$ cat src/rtl/sr_responder_pkg.sv
// Shared definitions for the configuration shift-register link (responder and controller).
package sr_responder_pkg;

  typedef enum logic [1:0] {
    IDLE  = 2'd0,
    SHIFT = 2'd1,
    LATCH = 2'd2
  } sr_state_t;

  localparam int unsigned SR_WIDTH     = 170;
  localparam int unsigned SR_CNT_WIDTH = 8;

endpackage

$ cat src/rtl/sr_responder_sync_edge.sv
// Multi-stage synchronizer for one asynchronous pin, with a rising-edge detect on the synced level.
module sync_edge #(
  parameter int unsigned STAGES = 2
) (
  input  logic clk_in,
  input  logic rst_n,
  input  logic din,
  output logic sync,
  output logic rise_c
);

  logic [STAGES-1:0] pipe;
  logic              sync_d;

  // Synchronizer chain plus one delayed copy for edge detection.
  always_ff @(posedge clk_in or negedge rst_n) begin
    if (!rst_n) begin
      pipe   <= '0;
      sync_d <= 1'b0;
    end else begin
      pipe   <= {pipe[STAGES-2:0], din};
      sync_d <= pipe[STAGES-1];
    end
  end

  assign sync   = pipe[STAGES-1];
  assign rise_c = pipe[STAGES-1] & ~sync_d;

endmodule

$ cat src/rtl/sr_responder.sv
// Chip-side configuration shift register: oversampled serial link with shadow latch on load.
module sr_responder
  import sr_responder_pkg::*;
#(
  parameter int unsigned WIDTH           = SR_WIDTH,
  parameter int unsigned CNT_WIDTH       = SR_CNT_WIDTH,
  parameter bit          SHIFT_DIRECTION = 1'b1,
  parameter int unsigned SYNC_STAGES     = 2
) (
  input  logic                 clk_in,
  input  logic                 rst_n,
  input  logic                 sr_clk,
  input  logic                 sr_din,
  input  logic                 sr_load,
  input  logic                 preset_en,
  input  logic [WIDTH-1:0]     preset_data,
  output logic                 sr_dout,
  output logic [WIDTH-1:0]     shadow,
  output logic                 load_done,
  output logic                 frame_err,
  output logic [CNT_WIDTH-1:0] bit_cnt
);

  localparam logic [CNT_WIDTH-1:0] CNT_MAX  = '1;
  localparam logic [CNT_WIDTH-1:0] CNT_FULL = CNT_WIDTH'(WIDTH);

  sr_state_t            state;
  logic [WIDTH-1:0]     sreg;
  logic [WIDTH-1:0]     shifted_c;
  logic [CNT_WIDTH-1:0] cnt_inc_c;
  logic                 out_bit_c;

  logic sync_din;
  logic rise_clk;
  logic rise_load;
  logic din_rise_unused;
  logic clk_lvl_unused;
  logic load_lvl_unused;

  sync_edge #(.STAGES(SYNC_STAGES)) u_sync_clk (
    .clk_in (clk_in),
    .rst_n  (rst_n),
    .din    (sr_clk),
    .sync   (clk_lvl_unused),
    .rise_c (rise_clk)
  );

  sync_edge #(.STAGES(SYNC_STAGES)) u_sync_din (
    .clk_in (clk_in),
    .rst_n  (rst_n),
    .din    (sr_din),
    .sync   (sync_din),
    .rise_c (din_rise_unused)
  );

  sync_edge #(.STAGES(SYNC_STAGES)) u_sync_load (
    .clk_in (clk_in),
    .rst_n  (rst_n),
    .din    (sr_load),
    .sync   (load_lvl_unused),
    .rise_c (rise_load)
  );

  // Next shift value, output-end bit and saturating count increment.
  always_comb begin
    shifted_c = sreg;
    out_bit_c = 1'b0;
    if (SHIFT_DIRECTION) begin
      shifted_c = {sreg[WIDTH-2:0], sync_din};
      out_bit_c = sreg[WIDTH-1];
    end else begin
      shifted_c = {sync_din, sreg[WIDTH-1:1]};
      out_bit_c = sreg[0];
    end
    cnt_inc_c = (bit_cnt == CNT_MAX) ? bit_cnt : bit_cnt + CNT_WIDTH'(1);
  end

  // Frame FSM with shift register, shadow latch and registered status outputs.
  always_ff @(posedge clk_in or negedge rst_n) begin
    if (!rst_n) begin
      state     <= IDLE;
      sreg      <= '0;
      shadow    <= '0;
      sr_dout   <= 1'b0;
      bit_cnt   <= '0;
      load_done <= 1'b0;
      frame_err <= 1'b0;
    end else begin
      load_done <= 1'b0;
      sr_dout   <= out_bit_c;

      // Preset only while idle; otherwise a synced clock edge shifts in one bit.
      if (preset_en && (state == IDLE)) begin
        sreg <= preset_data;
      end else if (rise_clk) begin
        sreg <= shifted_c;
      end

      case (state)
        IDLE: begin
          if (rise_clk) begin
            bit_cnt <= cnt_inc_c;
          end
          if (rise_load) begin
            state <= LATCH;
          end else if (rise_clk) begin
            state <= SHIFT;
          end
        end
        SHIFT: begin
          if (rise_clk) begin
            bit_cnt <= cnt_inc_c;
          end
          if (rise_load) begin
            state <= LATCH;
          end
        end
        LATCH: begin
          shadow    <= sreg;
          load_done <= 1'b1;
          if (bit_cnt != CNT_FULL) begin
            frame_err <= 1'b1;
          end
          // An edge landing in the latch cycle starts the next frame.
          bit_cnt <= rise_clk ? CNT_WIDTH'(1) : '0;
          state   <= rise_clk ? SHIFT : IDLE;
        end
        default: begin
          state <= IDLE;
        end
      endcase
    end
  end

endmodule

$ cat config.mk
export PLATFORM = ihp-sg13g2
export DESIGN_NAME = sr_responder
export DESIGN_NICKNAME = d
export VERILOG_FILES = /design/src/rtl/sr_responder_pkg.sv /design/src/rtl/sr_responder_sync_edge.sv /design/src/rtl/sr_responder.sv
export SDC_FILE = /design/constraint.sdc
export NUM_CORES = 1
export LEC_CHECK = 0
export BUFFER_PORTS_ARGS = -buffer_cell sg13g2_buf_1
export CELL_PAD_IN_SITES_DETAIL_PLACEMENT = 0
export CELL_PAD_IN_SITES_GLOBAL_PLACEMENT = 1
export CORE_MARGIN = 22
export CORE_UTILIZATION = 30
export CTS_CLUSTER_DIAMETER = 200
export CTS_CLUSTER_SIZE = 6
export DETAILED_ROUTE_END_ITERATION = 8
export HOLD_SLACK_MARGIN = 0.1
export PLACE_DENSITY = 0.53
export SKIP_LAST_GASP = 1
export SLEW_MARGIN = 20
export SYNTH_ARGS = -nofsm -noshare
export SYNTH_HDL_FRONTEND = slang
export SYNTH_SLANG_ARGS = --single-unit
$ cat constraint.sdc
create_clock -name clk_in -period 1.2 [get_ports clk_in]
set_input_delay 0.24 -clock clk_in [delete_from_list [all_inputs] [get_ports clk_in]]
set_output_delay 0.24 -clock clk_in [all_outputs]
set_load 0.02 [all_outputs]
==> impl_metrics.toml, run 1 <==
[synth]
yosys-top-cells-area = "dfrbpq_1, mux2_1, buf_8"
ys.flop_type = "dfrbpq_1"
synth_common_cells = "mux2_1, dfrbpq_1, buf_8"
synth_most_common_cell = "mux2_1"
syn_nets = 1175
yosys.area.top_type = "dfrbpq_1"
avgSynthCellArea_um2 = 28.6
syn_area_um2 = 28600
synth_cell_types = 29
synth_warnings = 1
netlist.area_leader.share_pct = 61.9
synthCells = 999
synth_seq_cells = 361
ys_seq_area_share_pct = 61.9

[critical_path]
slowest_delay_ns = 0.24
crit_start = "bit_cnt[2]"
crit_chain = "buf_1 > buf_1"
start_kind = "register"
cp-end-kind = "output port"
cpMaxStageDelayCell = "dfrbpq_1"
endpoint = "bit_cnt[2]"
ff2ff_path_depth = 6
path_buf_inv = 2
cp.arrival_ns = 0.89
timing.rr.start = "state[1]"
cp_top_family = "buffers and inverters"
crit_type = "reg -> out"
worst-path-stages = 2
r2r_end = "sreg[133]"
crit_top_cell = "buf_1"
cp.required_ns = 0.96
cp_max_fo = 5
rrSetupSlack_ns = 0.07

[grt]
antenna_found_initial = 0
grt_max_degree = 17
grt_pass1_wl_um = 97100
track_usage_pct = 7.13
grt_pass1_vias = 11800
overflow = 0

[power]
pwr-share-comb_pct = 19.0
p_sw_uw = 10600
switching_share_pct = 22.3
peakVddDrop_mv = 11.8
seqPwrFrac_pct = 51.6
leakage_uw = 3.84
powerDensity_nw_per_um2 = 1230
power_frac_clock_pct = 29.4
p_int_uw = 37000

[cells_and_area]
fin_util_pct = 41.1
num_antenna_cells = 0
nNetsFinal = 1886
num-fill-cells = 5458
regArea_um2 = 17700
drive_gt1_share_pct = 12.1
area_growth_pct = 35.6
multi_input_area_um2 = 9830
final_cells = 1713

[sta]
rsz0062_at_grt = "yes"
post-route-period-util_pct = 94.2
maxSlewViolCount = 0
tightest_slew_ns = 0.262
fmax_mhz = 885
slew_headroom_pct = 89.5
drv_fanout = 1
fin_crit_ns = 1.13
fin_skew_ns = 0.0247
finalHoldViolCount = 0
setup_viol = 0

[route]
first_iter_violations = 210
wl_um = 67500
wire_per_inst_um = 39.4
ant_nets = 0
dr_total_vias = 9840
route.detailed.drc = 0
first_pass_iters = 4
viasPerCell = 5.74

[floorplanning]
start_util_pct = 30.3
io_pins = 357
taps = 0
dieHeight_um = 353
fp.dieW_um = 353
core_area_um2 = 94400
row_count = 81
dieArea_um2 = 124000

[clock_network]
htree_num_levels = 4
clkLatencyLatePin_ns = 0.33
clk_pin_slew_ns = 0.02
clock_sinks = 361
numCtsBuffers = 78
cts_tree = "built"
cts_buffer_depth = 3
ctsRootBufferMaster = "buf_16"

[hold_path]
hp-class = "in -> reg"

[placement]
io_buffer_count = 356
dpl.hpwl_um = 53300
place_inst = 1478
place.gp.congestion = 0.570

[flow_run]
maxCapViolations = 0

[run_status]
outcome = "finished, violations left"
violations = "max-fanout violations"
-- cell usage in the layout (no fill, tap or decap), types with 6 or more instances in the layout --
| master | Yosys | routed |
|---|---|---|
| inv_1 | 5 | 6 |
| buf_4 | 9 | 22 |
| nand2_1 | 7 | 7 |
| mux2_1 | 510 | 510 |
| dfrbpq_1 | 361 | 361 |
| dlygate4sd3_1 | 0 | 151 |
| buf_2 | 26 | 49 |
| buf_8 | 27 | 49 |
| buf_1 | 2 | 423 |
| nand3_1 | 8 | 8 |
| a21oi_1 | 6 | 6 |
| buf_16 | 0 | 82 |
-- sequential cells by signal (all words and copies together), names as in the netlist --
register	flops
shadow	170
frame_err	1
bit_cnt	8
u_sync_clk.pipe	2
u_sync_load.pipe	2
u_sync_load.sync_d	1
sreg	170
sr_dout	1
state	2
load_done	1
u_sync_din.pipe	2
u_sync_clk.sync_d	1
-- layout make-up --
cell class	instances	share of cell area [%]
repair buffers	695	19.4
clock buffers	81	9.48
clock inverters	2	0.0421
multi-input cells	568	25.4
inverters	6	0.0983
flip-flops and latches	361	45.6
-- per-layer routing --
metal	wire length [µm]	vias up	global-route usage, %
Metal1	-	5341	-
Metal2	27100	4475	13.2
Metal3	40300	24	15.0
Metal4	83	0	0
Metal5	0	-	0
-- worst min-delay path by stage --
stage / depth (start not counted) / slack, ns / startpoint / to
after floorplan: 0 / 0.18 / u_sync_clk.pipe[0] / u_sync_clk.pipe[1]
after global routing: 2 / 0.10 / preset_data[131] / sreg[131]
final: 2 / 0.12 / preset_data[93] / sreg[93]
after CTS: 2 / 0.10 / preset_data[93] / sreg[93]
after global placement: 0 / 0.19 / u_sync_load.pipe[0] / u_sync_load.pipe[1]
after detailed placement: 0 / 0.18 / u_sync_clk.pipe[0] / u_sync_clk.pipe[1]
-- power by group through the flow --
stage                     Sequential, µW  Combinational, µW  Clock (µW)
after CTS                          24700               9190       14200
after detailed placement           24800               8850           0
final                              24600               9030       14000
after global placement             24800               8810           0
after global routing               25100               9800       14700
after floorplan                    25500               4160           0
-- metrics by stage --
stage | setup slack [ns] | hold slack [ns] | power [µW] | area [µm²] | setup TNS (ns)
final | 0.0698 | 0.119 | 47600 | 38700 | 0
after global routing | -0.0153 | 0.101 | 49600 | 38700 | -0.0613
after CTS | 0.00239 | 0.101 | 48100 | 38600 | 0
after detailed placement | -0.311 | 0.184 | 33600 | 32500 | -11.57
after global placement | -0.0706 | 0.185 | 33600 | 32500 | -3.91
after floorplan | 0.180 | 0.184 | 29600 | 28600 | 0
-- logic make-up after synthesis --
group                  after synthesis  synth area share, %
AND/OR/NAND/NOR                     43                 1.44
AO/OA/AOI/OAI                       14                0.533
flip-flops                         361                 61.9
buffers and inverters               70                 3.70
multiplexers                       510                 32.4
XOR/XNOR                             1               0.0508
-- what timing repair did --
action | in CTS | in global routing
setup buffers | 0 | 1
resized for setup | 7 | 5
endpoints found under the hold margin | 147 | 4
pin swaps | 0 | 1
cloned | 0 | 0
hold buffers | 147 | 4
endpoints found under the setup margin | 31 | 44
No activity file was read; power rests on OpenSTA's default activity.
==> inputs of run 2 (changes only) <==
- ABC_AREA: default -> 1
- PLACE_DENSITY: 0.53 -> 0.57
==> impl_metrics.toml, run 2 <==
[run_status]
outcome = "finished, violations left"
violations = "max-fanout violations"

[cells_and_area]
nNetsFinal = 2582
reg_top3 = "shadow x170, sreg x170, bit_cnt x8"
fin_util_pct = 44.9
area_growth_pct = 49.1
num_antenna_cells = 0
final_common_cell = "buf_1"
layout_common_cells = "buf_1, a21oi_1, dfrbpq_1, nor2_1, inv_1"
drive_gt1_share_pct = 19.0
regArea_um2 = 17800
multi_input_area_um2 = 8320
num-fill-cells = 5343

[route]
route.detailed.drc = 0
first_pass_iters = 4
wl_um = 72100
first_iter_violations = 489
topRoutingLayerUsed = "Metal4"
dr_total_vias = 13700
wire_per_inst_um = 29.9
routed-wl-metal4_um = 853
dr_wl_metal3_um = 32800
ant_nets = 0
viasPerCell = 5.68
wl_metal2_um = 38500

[sta]
post-route-period-util_pct = 99.5
tightest_slew_ns = 0.239
maxSlewViolCount = 0
tns_ns = 0
fin_crit_ns = 1.19
slew_headroom_pct = 90.5
hold_slack_ns = 0.160
finalHoldViolCount = 0
fmax_mhz = 838
rsz0062_at_grt = "yes"
setup_viol = 0
fin_skew_ns = 0.0726
drv_fanout = 1

[critical_path]
ff2ff_path_depth = 9
cp_top_family = "buffers and inverters"
rrSetupSlack_ns = 0.007
cpMaxStageDelayCell = "dfrbpq_1"
path_buf_inv = 5
slowest_delay_ns = 0.18
crit_chain = "nor2b_2 > inv_4 > buf_1 > buf_8 > buf_4 > buf_2 > nor3_1 > a21oi_1 > o21ai_1"
cp.required_ns = 1.43
cp-end-kind = "register"
timing.rr.start = "u_sync_clk.pipe[1]"
cp_max_fo = 8
crit_type = "reg -> reg"
cp.arrival_ns = 1.42
r2r_end = "sreg[87]"
start_kind = "register"

[floorplanning]
dieArea_um2 = 121000
dieHeight_um = 347
start_util_pct = 30.1
taps = 0
row_count = 80
fp.dieW_um = 347
io_pins = 357
core_area_um2 = 91700

[hold_path]
whs_path_depth = 3
hold_start = "preset_data[54]"
hp-class = "in -> reg"
hold_path_end = "sreg[54]"

[synth]
avgSynthCellArea_um2 = 17.6
netlist.area_leader.share_pct = 64.0
synth_seq_cells = 361
yosys.area.top_type = "dfrbpq_1"
synth_common_cells = "dfrbpq_1, a21oi_1, nor2_1"
ys.flop_type = "dfrbpq_1"
syn_nets = 1748
ys_seq_area_share_pct = 64.0
synth_cell_types = 23
syn_area_um2 = 27600
synth_warnings = 1
yosys-top-cells-area = "dfrbpq_1, a21oi_1, o21ai_1"
synthCells = 1572
synth_most_common_cell = "dfrbpq_1"

[grt]
track_usage_pct = 7.64
grt_pass1_vias = 14300
overflow = 0
antenna_found_initial = 0
grt_max_degree = 17
grt_pass1_wl_um = 106000

[power]
p_sw_uw = 9610
powerDensity_nw_per_um2 = 1060
p_int_uw = 33900
pwr-share-comb_pct = 18.4
leakage_uw = 3.52
switching_share_pct = 22.1
power_frac_clock_pct = 32.2
seqPwrFrac_pct = 49.5
peakVddDrop_mv = 14.7

[flow_run]
maxCapViolations = 0

[clock_network]
clock_sinks = 361
cts_buffer_depth = 3
cts_tree = "built"
clkLatencyLatePin_ns = 0.37
clk_pin_slew_ns = 0.02
ctsRootBufferMaster = "buf_16"
htree_num_levels = 4
numCtsBuffers = 78

[placement]
dpl.hpwl_um = 56000
place.gp.congestion = 0.563
io_buffer_count = 356
==> run 2: cell type report <==
cell class              instances  area share (%)
clock inverters                 2          0.0396
inverters                     180            2.42
flip-flops and latches        361            43.2
multi-input cells             913            20.2
clock buffers                  81            8.92
repair buffers                872            25.3
==> run 2: worst max-delay path by stage <==
| stage | startpoint | endpoint | slack (ns) | cells after the start |
|---|---|---|---|---|
| after global routing | u_sync_clk.pipe[1] | sreg[57] | -0.10 | 8 |
| after global placement | preset_en | sreg[151] | -0.08 | 9 |
| after detailed placement | preset_en | sreg[128] | -0.26 | 10 |
| after CTS | state[0] | sreg[128] | -0.005 | 10 |
| final | u_sync_clk.pipe[1] | sreg[87] | 0.007 | 9 |
| after floorplan | bit_cnt[0] | bit_cnt[0] | 0.03 | 9 |
==> run 2: tightest hold or removal path, delay by kind of cell <==
family                 cells  cell delay [ns]
AOI/OAI and AO/OA          2             0.11
buffers and inverters      1             0.07
==> run 2: power groups by stage <==
stage | Combinational, µW | Clock [µW] | Sequential (µW)
after global placement | 6580 | 0 | 21400
after floorplan | 2460 | 0 | 22200
final | 7980 | 14000 | 21500
after CTS | 6880 | 14200 | 21300
after global routing | 8780 | 14800 | 21700
after detailed placement | 6610 | 0 | 21400
==> run 2: logic make-up after synthesis <==
logic type / Yosys count / synth area share (%)
DFF: 361 / 64.0
and+or+nand+nor: 397 / 11.8
buffers and inverters: 298 / 7.26
AOI/OAI and AO/OA: 516 / 17.0
==> run 2: what timing repair did <==
item / 4_1_cts / 5_1_grt
pin swaps: 1 / 28
setup buffers: 1 / 21
endpoints found under the hold margin: 115 / 53
gates resized for setup: 4 / 281
setup endpoints to repair: 42 / 173
hold buffers: 115 / 48
==> run 2: stage by stage <==
| step | cell area, µm² | total power (µW) | setup WS (ns) | cells |
|---|---|---|---|---|
| final | 41200 | 43500 | 0.00657 | 2409 |
| after global routing | 41200 | 45300 | -0.104 | 2409 |
| after CTS | 38500 | 42400 | -0.00524 | 2340 |
| after detailed placement | 33000 | 28000 | -0.257 | 2141 |
| after global placement | 32900 | 27900 | -0.0767 | 2138 |
| after floorplan | 27600 | 24700 | 0.0328 | 1572 |
==> run 2: per-layer routing <==
metal	global-route usage [%]	up-vias
Metal1	-	7269
Metal2	18.2	6270
Metal3	12.8	133
Metal4	0.0630	0
Metal5	0	-
